### config.mk
export PLATFORM = asap7
export DESIGN_NAME = sat_updown_counter
export DESIGN_NICKNAME = d
export VERILOG_FILES = /design/src/rtl/sat_updown_counter_pkg.sv /design/src/rtl/sat_addsub.sv /design/src/rtl/sat_updown_counter.sv
export SDC_FILE = /design/constraint.sdc
export NUM_CORES = 1
export LEC_CHECK = 0
export ABC_CLOCK_PERIOD_IN_PS = 550
export BUFFER_PORTS_ARGS = -buffer_cell BUFx2_ASAP7_75t_R
export CAP_MARGIN = 20
export CORE_MARGIN = 1
export CORE_UTILIZATION = 40
export CORNER = TC
export DETAILED_ROUTE_END_ITERATION = 12
export HOLD_SLACK_MARGIN = 3.0
export REMOVE_ABC_BUFFERS = 1
export SLEW_MARGIN = 20
export SYNTH_ARGS = -nofsm -noshare
export SYNTH_HDL_FRONTEND = slang
export SYNTH_SLANG_ARGS = --single-unit
### constraint.sdc
# times in ps, capacitances in fF
create_clock -name clk -period 550 [get_ports clk]
set_input_delay 110 -clock clk [delete_from_list [all_inputs] [get_ports clk]]
set_output_delay 110 -clock clk [all_outputs]
set_load 0.5 [all_outputs]
### src/rtl/sat_updown_counter_pkg.sv
// Shared constants, types and helpers for the saturating up/down counter.
// Holds the default operand width, signed range helpers for an arbitrary
// width, and the decoded per-edge operation type used by the top.

package sat_updown_counter_pkg;

   localparam int DEFAULT_WIDTH = 8;

   // Operation chosen for the coming edge once the input priority is resolved.
   typedef enum logic [1:0] {
      OP_HOLD = 2'd0,
      OP_LOAD = 2'd1,
      OP_ADD  = 2'd2,
      OP_SUB  = 2'd3
   } op_e;

   // Largest value representable in a two's-complement number of 'width' bits.
   function automatic longint signed_max(input int width);
      return (longint'(1) <<< (width - 1)) - longint'(1);
   endfunction

   // Smallest value representable in a two's-complement number of 'width' bits.
   function automatic longint signed_min(input int width);
      return -(longint'(1) <<< (width - 1));
   endfunction

endpackage

### src/rtl/sat_addsub.sv
// Combinational signed add/subtract with overflow detection.
// The sum is formed one bit wider than the operands, so every result
// (including q - (-2^(WIDTH-1))) is exact and overflow is simply the top
// two bits of the wide result disagreeing.
// Build option: define SAT_UPDOWN_COUNTER_SAT_EN to clamp overflowing results
// to the signed limits; leave it undefined to wrap to the low WIDTH bits.

module sat_addsub
   import sat_updown_counter_pkg::*;
#(
   parameter int WIDTH = DEFAULT_WIDTH
) (
   input  logic signed [WIDTH-1:0] q,
   input  logic signed [WIDTH-1:0] b,
   input  logic                    sub,
   output logic signed [WIDTH-1:0] result,
   output logic                    overflow
);

   localparam logic signed [WIDTH-1:0] MAX_VAL = WIDTH'(signed_max(WIDTH));
   localparam logic signed [WIDTH-1:0] MIN_VAL = WIDTH'(signed_min(WIDTH));

   logic signed [WIDTH:0] q_ext;
   logic signed [WIDTH:0] b_ext;
   logic signed [WIDTH:0] sum;

   // Sign-extend, add or subtract at WIDTH+1 bits, then clamp or wrap the result.
   always_comb begin
      q_ext    = {q[WIDTH-1], q};
      b_ext    = {b[WIDTH-1], b};
      sum      = sub ? (q_ext - b_ext) : (q_ext + b_ext);
      overflow = (sum[WIDTH] != sum[WIDTH-1]);
`ifdef SAT_UPDOWN_COUNTER_SAT_EN
      if (overflow) begin
         result = sum[WIDTH] ? MIN_VAL : MAX_VAL;
      end else begin
         result = sum[WIDTH-1:0];
      end
`else
      result = sum[WIDTH-1:0];
`endif
   end

endmodule

### src/rtl/sat_updown_counter.sv
// Signed up/down counter with load, one-cycle overflow pulse and a sticky
// overflow flag. Reset is synchronous and active-low. The arithmetic and
// the clamp/wrap choice (macro SAT_UPDOWN_COUNTER_SAT_EN) live in sat_addsub;
// this level resolves input priority and owns all registers, so every output
// is registered and there is no combinational path from inputs to outputs.

module sat_updown_counter
   import sat_updown_counter_pkg::*;
#(
   parameter int WIDTH   = DEFAULT_WIDTH,
   parameter int RST_VAL = 0
) (
   input  logic                    clk,
   input  logic                    rst,
   input  logic signed [WIDTH-1:0] a,
   input  logic signed [WIDTH-1:0] b,
   input  logic                    ld,
   input  logic                    up,
   input  logic                    dn,
   input  logic                    clr,
   output logic signed [WIDTH-1:0] q,
   output logic                    ovf,
   output logic                    ovf_sticky
);

   localparam logic signed [WIDTH-1:0] RST_Q = WIDTH'(RST_VAL);

   op_e                    op;
   logic                   do_sub;
   logic signed [WIDTH-1:0] step_result;
   logic                   step_ovf;
   logic                   update_ovf;

   // Resolve ld > (up and dn together) > up > dn > hold into one operation.
   always_comb begin
      op = OP_HOLD;
      if (ld) begin
         op = OP_LOAD;
      end else if (up && dn) begin
         op = OP_HOLD;
      end else if (up) begin
         op = OP_ADD;
      end else if (dn) begin
         op = OP_SUB;
      end
   end

   // Overflow only counts when an arithmetic step is actually taken.
   always_comb begin
      do_sub     = (op == OP_SUB);
      update_ovf = ((op == OP_ADD) || (op == OP_SUB)) && step_ovf;
   end

   sat_addsub #(
      .WIDTH (WIDTH)
   ) u_addsub (
      .q        (q),
      .b        (b),
      .sub      (do_sub),
      .result   (step_result),
      .overflow (step_ovf)
   );

   // Count register and overflow flags; a set of the sticky flag beats clr.
   always_ff @(posedge clk) begin
      if (!rst) begin
         q          <= RST_Q;
         ovf        <= 1'b0;
         ovf_sticky <= 1'b0;
      end else begin
         case (op)
            OP_LOAD:         q <= a;
            OP_ADD, OP_SUB:  q <= step_result;
            default:         q <= q;
         endcase
         ovf <= update_ovf;
         if (update_ovf) begin
            ovf_sticky <= 1'b1;
         end else if (clr) begin
            ovf_sticky <= 1'b0;
         end
      end
   end

endmodule
### Word level (Yosys, flattened, before mapping)

Cells that the tools add are included.

* add/subtract/negate cells: 2
* equality and inequality tests: 4
* mux-type cells: 8
* reductions and logical operators: 6

Operator list (number)
* case mux 8 bit (2 select lines): 1
* adder 8 x 8 -> 9 bit: 1
* 2-to-1 mux 9 bit: 1
* subtractor 8 x 8 -> 9 bit: 1
* 2-to-1 mux 2 bit: 4
* == test 2 bit, second input constant: 2
* nonzero test 2 bit: 2
* == test 2 x 1 -> 1 bit, second input constant: 1
* logical AND 1 bit: 2
* 2-to-1 mux 1 bit: 2
* OR reduction 2 bit: 1
* logical OR 1 bit: 1
* != test 1 bit: 1

* output and inout port bits: 10
* logic and storage cells: 23
* flip-flop bits (word level): 10

### Depth between registers and ports, before layout

Gate-level depths: netlist (run 1).

* word-level depth: 9
* gate-level depth with buffers: 14
* gate-level depth less buffers: 13

### Cells and area by module

A second synthesis (run 1) with hierarchy kept.

* cells, all modules: 137
* area total of the unflattened synthesis: 16.344 µm²

By module, submodules not included
* sat_addsub: cells each 74, area each 8.938 µm², times used 1
* sat_updown_counter: cells each 63, area each 7.407 µm², times used 1

### Worst setup path before layout (run 1)

Ideal clock, no wire load.

* path type: input to register
* start point: in dn
* end point: reg ovf_sticky
* buffers on the path: 1
* data arrival time: 487.8 ps
* setup slack: 40.8 ps
* stages on the path: 14
* cell sequence: BUFx2 INVx1 OA211x2 OA211x2 OAI22x1 NAND2x1 INVx1 FAx1 MAJx2 AO221x2 AND3x1 OA21x2 OR4x1 NAND3x1

* longest elaborated chain between the ends: 9
* elaborated cells between the ends (all ways): 13

Ends and longest elaborated chain
* from (decl): RTL line sat_updown_counter.sv:19 `input logic dn,`
* 2-to-1 mux 2 bit: RTL line sat_updown_counter.sv:43 `end else if (dn) begin`
* 2-to-1 mux 2 bit: RTL line sat_updown_counter.sv:41 `end else if (up) begin`
* 2-to-1 mux 2 bit *: RTL line sat_updown_counter.sv:39 `end else if (up && dn) begin`
* 2-to-1 mux 2 bit *: RTL line sat_updown_counter.sv:37 `if (ld) begin`
* == test 2 bit: RTL line sat_updown_counter.sv:50, sat_updown_counter.sv:51
* 2-to-1 mux 9 bit: RTL line sat_addsub.sv:31 `sum = sub ? (q_ext - b_ext) : (q_ext + b_ext);`
* != test 1 bit: RTL line sat_addsub.sv:32 `overflow = (sum[WIDTH] != sum[WIDTH-1]);`
* logical AND 1 bit *: RTL line sat_updown_counter.sv:51 `update_ovf = ((op == OP_ADD) || (op == OP_SUB)) && step_ovf;`
* 2-to-1 mux 1 bit or nonzero test 2 bit (tied branches)
* to (signal assigned): RTL line sat_updown_counter.sv:69 `ovf_sticky <= 1'b0;`
* to (signal assigned): RTL line sat_updown_counter.sv:78 `ovf_sticky <= 1'b1;`
* to (signal assigned): RTL line sat_updown_counter.sv:80 `ovf_sticky <= 1'b0;`
* to (decl): RTL line sat_updown_counter.sv:23 `output logic ovf_sticky`

Every way passes the cells marked *; elsewhere a longest branch is shown, timed or not.
A chain may end at the register's enable or synchronous reset.

### Worst setup path after layout (run 1)

* start point: in ld
* end point: reg ovf_sticky

* longest elaborated chain between the ends: 6
* elaborated cells between the ends (all ways): 9

Ends and longest elaborated chain
* from (decl): RTL line sat_updown_counter.sv:17 `input logic ld,`
* 2-to-1 mux 2 bit *: RTL line sat_updown_counter.sv:37
* == test 2 bit: RTL line sat_updown_counter.sv:50, sat_updown_counter.sv:51
* 2-to-1 mux 9 bit: RTL line sat_addsub.sv:31
* != test 1 bit: RTL line sat_addsub.sv:32
* logical AND 1 bit *: RTL line sat_updown_counter.sv:51
* 2-to-1 mux 1 bit or nonzero test 2 bit (tied branches)

Marked as above.

==> results of run 1 <==
==> where the power goes <==
group	internal [uW]	total [uW]	switching [uW]
sequential	24.7	27.9	3.24
clock	5.63	13.4	7.81
combinational	28.4	51.2	22.8
==> final timing paths <==
check / startpoint / endpoint / slack [ps] / depth (start not counted)
min: ovf_sticky / ovf_sticky / 68 / 2
min reg2reg: ovf_sticky / ovf_sticky / 68 / 2
max: ld / ovf_sticky / 64 / 14
max reg2reg: q[0] / ovf_sticky / 141 / 12
==> metal layers <==
layer / vias to the layer above / global-route usage (%)
M1: 571 / -
M2: 716 / 12.55
M3: 67 / 13.68
M4: 27 / 2.305
M5: 0 / 3.472
M6: 0 / 0
M7: - / 0
==> stage by stage <==
stage               util (%)  power (uW)
floorplan                  -       69.43
detailed placement     50.69       79.98
global placement       50.69       79.57
finish                 51.23       92.58
global route           51.23       95.76
CTS                    51.23       92.79
==> area by class of cell <==
| class | count | area [sq um] |
|---|---|---|
| fill | 246 | 19.62 |
| multi-input combinational | 113 | 12.92 |
| sequential | 10 | 2.916 |
| timing repair buffer | 33 | 2.435 |
| tap | 46 | 1.341 |
| inverter | 18 | 0.7873 |
| clock buffer | 3 | 0.2187 |
==> layout by cell type (no fill, tap or decap), types with 5 or more instances in the layout <==
cell	n
XOR2x2_ASAP7_75t_R	7
AND3x1_ASAP7_75t_R	8
OA211x2_ASAP7_75t_R	9
AO21x1_ASAP7_75t_R	10
INVx1_ASAP7_75t_R	18
NAND2x1_ASAP7_75t_R	11
OA21x2_ASAP7_75t_R	6
AND2x2_ASAP7_75t_R	10
AOI21x1_ASAP7_75t_R	5
NOR2x1_ASAP7_75t_R	5
BUFx2_ASAP7_75t_R	34
XNOR2x2_ASAP7_75t_R	10
DFFHQNx1_ASAP7_75t_R	10
OR3x1_ASAP7_75t_R	6
==> flip-flops by register name, summed over array words and instances, names as in the netlist <==
signal / cells
q: 8
ovf: 1
ovf_sticky: 1
==> worst min-delay path: stages, from the launching register on <==
cell and delay, ps:
DFFHQNx1_ASAP7_75t_R 54, OR3x1_ASAP7_75t_R 19, NAND3x1_ASAP7_75t_R 10
==> cells by family after synthesis <==
group / share of synthesized area (%)
flip-flops: 17.09
AND/OR/NAND/NOR: 26.41
XOR/XNOR: 15.98
AO/OA/AOI/OAI: 29.40
buffers and inverters: 7.179
adder cells (fa/ha/maj): 3.932
==> impl_results.rst, run 1 <==
.. list-table::
   :header-rows: 1

   * - Metric
     - Value
   * - Worst hold margin
     - 68.49 ps
   * - Hold-fix buffer count after cts
     - 0
   * - RSZ-0062 raised after global routing
     - no
   * - CTS H-tree depth
     - 1
   * - Pin count of the biggest net entering global routing
     - 12
   * - DRC Markers
     - 0
   * - Highest layer used for signal routing
     - M5
   * - Proportion of layout cells with a drive suffix above 1
     - 49.15%
   * - Number of ports placed on the die boundary
     - 32
   * - Die Span X
     - 8.530 microns
   * - Global Route Usage Sum
     - 6.561%
   * - Number of register bits inferred by synthesis
     - 10
   * - Cell with the largest stage delay on the worst path
     - OR4x1_ASAP7_75t_R
   * - Length of routed M3 wiring
     - 174 microns
   * - Sum of negative setup slack
     - 0 ps
   * - Number of instances resized during post-cts repair
     - 0
   * - Hpwl dp
     - 296.7 microns
   * - Vias in the first global route
     - 1,395
   * - Maximum vdd ir drop
     - 985.0 uV
   * - Nets@finish
     - 203
   * - Maximum frequency from static timing analysis
     - 2056 MHz
   * - Worst hold path class
     - reg2reg
   * - Area added between synthesis and finish
     - 20.85%
   * - Clock tree from TritonCTS
     - done
   * - Number of antenna diodes
     - 0
   * - Period utilisation layout
     - 88.44%
   * - Total setup violations reported at the end of the flow
     - 0
   * - Async set-reset flop share out of synthesis
     - 0%
   * - Minimum clock period
     - 486.4 ps
   * - Cells along the critical path
     - BUFx2 -> OR2x2 -> OA211x2 -> OA211x2 -> OAI22x1 -> NAND2x1 -> INVx1 -> FAx1 -> MAJx2 -> AO221x2 -> AND3x1 -> OA21x2 -> OR4x1 -> NAND3x1
   * - Data required time at the worst endpoint
     - 577 ps
   * - Pins Over Slew Limit
     - 0
   * - Max-cap violations
     - 0
   * - Clk pin slew, worst setup/hold paths
     - 20 ps
   * - Slew Limit Headroom
     - 75.63%
   * - Post-Place Worst Slack
     - 16.61 ps
   * - Critical Path Fanout Max
     - 8
   * - Arrival time at the worst endpoint
     - 513 ps
   * - DIE AREA
     - 72.76 sq um
   * - GRT overflow
     - 0
   * - Most common cell in the netlist
     - INVx1_ASAP7_75t_R
   * - RePlAce Congestion
     - 0.4891
   * - Largest cells by area after synthesis
     - DFFHQNx1_ASAP7_75t_R, XNOR2x2_ASAP7_75t_R, XOR2x2_ASAP7_75t_R
   * - Proportion of netlist area held by the largest area contributor
     - 17.09%
   * - Routed via count
     - 1,381
   * - Floorplan Core Area
     - 40.24 sq um
   * - Number of design-rule violations left by the first detailed-router iteration
     - 28
   * - Run status
     - finished clean
   * - Area post-placement
     - 20.40 sq um
   * - Sequential element share of the synthesized area
     - 17.09%
   * - Clock root buffer
     - BUFx2_ASAP7_75t_R
   * - Syn_area_per_cell
     - 0.1168 sq um
   * - Number of warnings reported in the yosys synthesis log
     - 1
   * - Maximum number of buffers from clock root to sink
     - 2
   * - Dominant synthesized flop cell
     - DFFHQNx1_ASAP7_75t_R
   * - Total of buffers placed on input and output ports
     - 31
   * - TritonCTS Buffers
     - 3
   * - Finished layout cell area
     - 20.62 sq um
   * - First-pass GRT wire length
     - 582 microns
   * - Cell count after synthesis
     - 146
   * - Buffers inserted during post-CTS setup optimization
     - 0
   * - Cell taking the most area after synthesis
     - DFFHQNx1_ASAP7_75t_R
   * - M2 wire length
     - 129 microns
   * - FP Rows
     - 23
   * - Number of placed instances, taps included
     - 220
   * - TritonCTS Sinks
     - 10
   * - Setup clock skew after layout
     - 2.802 ps
   * - Critical path class
     - in2reg
   * - WL final
     - 354 microns
   * - Capturing element type of the critical path
     - flip-flop
   * - Slew at the pin closest to its max-slew limit
     - 77.99 ps
   * - Worst path most repeated cell
     - OA211x2_ASAP7_75t_R
   * - Cell Pwr Density
     - 4490 nW/um^2
   * - Crit path setup slack, layout
     - 63.59 ps
   * - Worst Setup Start Kind
     - input port
   * - Initial Util
     - 42.39%
   * - Clock latency on the worst-skew pair
     - 40 ps
   * - Remaining antenna violation count
     - 0
   * - Number of cells in the finished layout apart from fillers
     - 223
   * - Distinct cells, synth
     - 29
   * - Netlist area before placement
     - 17.06 sq um
   * - Leakage power of the design
     - 0.01556 uW
   * - Count of buffer and inverter cells on the critical path
     - 2
   * - Routed vias/inst
     - 6.193
   * - Count of final hold-check violations
     - 0
   * - Chip Height
     - 8.530 microns
   * - Avg WL per Cell
     - 1.587 microns
   * - Worst stage delay on the critical path
     - 46 ps
   * - Routed wire length on M4
     - 23 microns
   * - Commonest cells in the synthesized netlist
     - INVx1_ASAP7_75t_R, NAND2x1_ASAP7_75t_R
   * - Category of cells accounting for the largest share of critical-path delay
     - compound AO/OA/AOI/OAI gates
   * - Number of optimization iterations in the first detailed-route pass
     - 3
Note: power is estimated with default switching activity, not from simulation.
==> run 2, diff against run 1 <==
PLACE_DENSITY_LB_ADDON = 0.1   (was unset)
==> impl_results.rst, run 2 (synthesized netlist as in run 1, its figures left out) <==
.. list-table::
   :header-rows: 1

   * - Metric
     - Value
   * - Worst hold margin
     - 69.82 ps (+1.330 ps)
   * - Hold path startpoint
     - ovf_sticky
   * - Global Route Usage Sum
     - 6.579% (+0.018 points)
   * - Flip-flop count of the largest register, all copies and words added
     - 8 (unchanged)
   * - Register ranked first by flip-flop count
     - q
   * - Seq. cell area
     - 2.916 sq um (unchanged)
   * - Routed vias/inst
     - 6.278 (+1.4%)
   * - RePlAce Congestion
     - 0.5117 (+4.6%)
   * - Buffers inserted during post-CTS setup optimization
     - 0 (unchanged)
   * - Number of design-rule violations left by the first detailed-router iteration
     - 27 (-3.6%)
   * - Largest regs
     - q: 8 flops, ovf: 1 flops, ovf_sticky: 1 flops
   * - TritonCTS Sinks
     - 10 (unchanged)
   * - CTS H-tree depth
     - 1 (unchanged)
   * - Reg2reg setup slack
     - 145 ps (+4 ps)
   * - Number of fill cells in the layout
     - 258 (+4.9%)
   * - Slew Limit Headroom
     - 75.07% (-0.56 points)
   * - Data required time at the worst endpoint
     - 578 ps (about the same)
   * - DIE AREA
     - 72.76 sq um (unchanged)
   * - Number of antenna diodes
     - 0 (unchanged)
   * - Pins Over Slew Limit
     - 0 (unchanged)
   * - GRT overflow
     - 0 (unchanged)
   * - Sum of negative setup slack
     - 0 ps (unchanged)
   * - Vias in the first global route
     - 1,431 (+2.6%)
   * - Number of instances resized during post-cts repair
     - 0 (unchanged)
   * - WL final
     - 352 microns (-0.56%)
   * - Proportion of layout cells with a drive suffix above 1
     - 49.15% (unchanged)
   * - Max-cap violations
     - 0 (unchanged)
   * - Slew at the pin closest to its max-slew limit
     - 79.78 ps (+1.791 ps)
   * - Setup clock skew after layout
     - 1.014 ps (-1.787 ps)
   * - Chip Height
     - 8.530 microns (unchanged)
   * - Number of optimization iterations in the first detailed-route pass
     - 3 (unchanged)
   * - Multi-input logic area
     - 12.92 sq um (unchanged)
   * - Worst Setup Start Kind
     - input port
   * - Maximum number of buffers from clock root to sink
     - 2 (unchanged)
   * - Total setup violations reported at the end of the flow
     - 0 (unchanged)
   * - Area added between synthesis and finish
     - 21.02%
   * - Leakage power of the design
     - 0.01560 uW (+0.22%)
   * - Avg WL per Cell
     - 1.578 microns (-0.56%)
   * - Highest-count cells in the layout ignoring fill and taps
     - BUFx2_ASAP7_75t_R, INVx1_ASAP7_75t_R, NAND2x1_ASAP7_75t_R
   * - Clock tree from TritonCTS
     - done
   * - Source of the worst register-to-register timing path
     - q[0]
   * - Nets@finish
     - 202 (-0.49%)
   * - Pin count of the biggest net entering global routing
     - 12 (unchanged)
   * - Number of ports placed on the die boundary
     - 32 (unchanged)
   * - Floorplan Core Area
     - 40.24 sq um (unchanged)
   * - Period utilisation layout
     - 87.16% (-1.3 points)
   * - Maximum vdd ir drop
     - 1068 uV (+8.4%)
   * - Commonest non-fill, non-tap cell in the layout
     - BUFx2_ASAP7_75t_R
   * - Die Span X
     - 8.530 microns (unchanged)
   * - Clk pin slew, worst setup/hold paths
     - 23 ps (+3 ps)
   * - Hold-critical path endpoint
     - ovf_sticky
   * - TritonCTS Buffers
     - 3 (unchanged)
   * - Maximum frequency from static timing analysis
     - 2086 MHz (+1.5%)
   * - Initial Util
     - 42.39% (unchanged)
   * - Capturing element type of the critical path
     - flip-flop
   * - Critical path class
     - in2reg
   * - Worst hold path class
     - reg2reg
   * - Minimum clock period
     - 479.4 ps (-7.047 ps)
   * - Clock latency on the worst-skew pair
     - 40 ps (about the same)
   * - Remaining antenna violation count
     - 0 (unchanged)
   * - Capturing point of the worst reg2reg path
     - ovf_sticky
   * - FP Rows
     - 23 (unchanged)
   * - DRC Markers
     - 0 (unchanged)
   * - Cell Pwr Density
     - 4662 nW/um^2 (+3.8%)
   * - Run status
     - finished clean
   * - Hpwl dp
     - 301.5 microns (+1.6%)
   * - First-pass GRT wire length
     - 595 microns (+2.2%)
   * - Arrival time at the worst endpoint
     - 507 ps (-6 ps)
   * - Routed via count
     - 1,400 (+1.4%)
   * - RSZ-0062 raised after global routing
     - no
   * - Critical Path Fanout Max
     - 6 (-2)
   * - Count of cells along the worst register-to-register path
     - 12 (unchanged)
   * - Hold-fix buffer count after cts
     - 0 (unchanged)
   * - Total of buffers placed on input and output ports
     - 31 (unchanged)
   * - Clock root buffer
     - BUFx2_ASAP7_75t_R
   * - Instance count along the most critical hold path
     - 2 (unchanged)
   * - Count of final hold-check violations
     - 0 (unchanged)
-- run 2: cell count changes in the layout (fill, tap and decap cells not counted) --
cell                delta
BUFx3_ASAP7_75t_R      -1
BUFx4f_ASAP7_75t_R     +1
-- run 2: per-layer routing --
metal	vias up	wire length, microns	global-route usage, %
M6	0	0	0
M7	-	0	0
M5	0	22	2.852
M1	570	-	-
M3	63	181	14.83
M4	23	24	2.305
M2	744	122	11.84
-- run 2: power by group --
group	switching [uW]	leakage (uW)	internal, uW
Combinational	22.9	0.0130	28.3
Clock	8.16	0.000341	8.90
Sequential	3.38	0.00226	24.7
-- run 2: worst max-delay path by stage --
stage,cells past startpoint,startpoint,to,slack [ps]
after floorplan,13,ld,ovf_sticky,64
after global placement,14,up,ovf_sticky,28
after detailed placement,14,up,ovf_sticky,24
after CTS,14,up,ovf_sticky,72
after global routing,14,up,ovf_sticky,63
final,14,up,ovf_sticky,71
-- run 2: worst max-delay path, stage by stage --
cell                 delay [ps]
BUFx2_ASAP7_75t_R            23
OR2x2_ASAP7_75t_R            32
OA211x2_ASAP7_75t_R          36
OA211x2_ASAP7_75t_R          34
OAI22x1_ASAP7_75t_R          21
NAND2x1_ASAP7_75t_R          12
INVx1_ASAP7_75t_R            13
FAx1_ASAP7_75t_R             27
MAJx2_ASAP7_75t_R            42
AO221x2_ASAP7_75t_R          42
AND3x1_ASAP7_75t_R           22
OA21x2_ASAP7_75t_R           24
OR4x1_ASAP7_75t_R            46
NAND3x1_ASAP7_75t_R          20
-- run 2: layout make-up --
type / count / area share (%)
repair buffers: 32 / 11.37
clock buffers: 4 / 1.624
flip-flops and latches: 10 / 14.12
well taps: 46 / 6.497
multi-input cells: 113 / 62.57
inverters: 18 / 3.814
-- run 2: metrics by stage --
step                      std cells  setup WS (ps)  instance area (sq um)  total power, uW  utilization (%)
after floorplan                 141          63.68                  16.62            69.43                -
after global placement          219          28.22                  20.31            79.76            50.47
after detailed placement        219          24.05                  20.31            80.25            50.47
after CTS                       223          72.47                  20.65            96.73            51.30
after global routing            223          62.99                  20.65            100.0            51.30
final                           223          70.64                  20.65            96.24            51.30
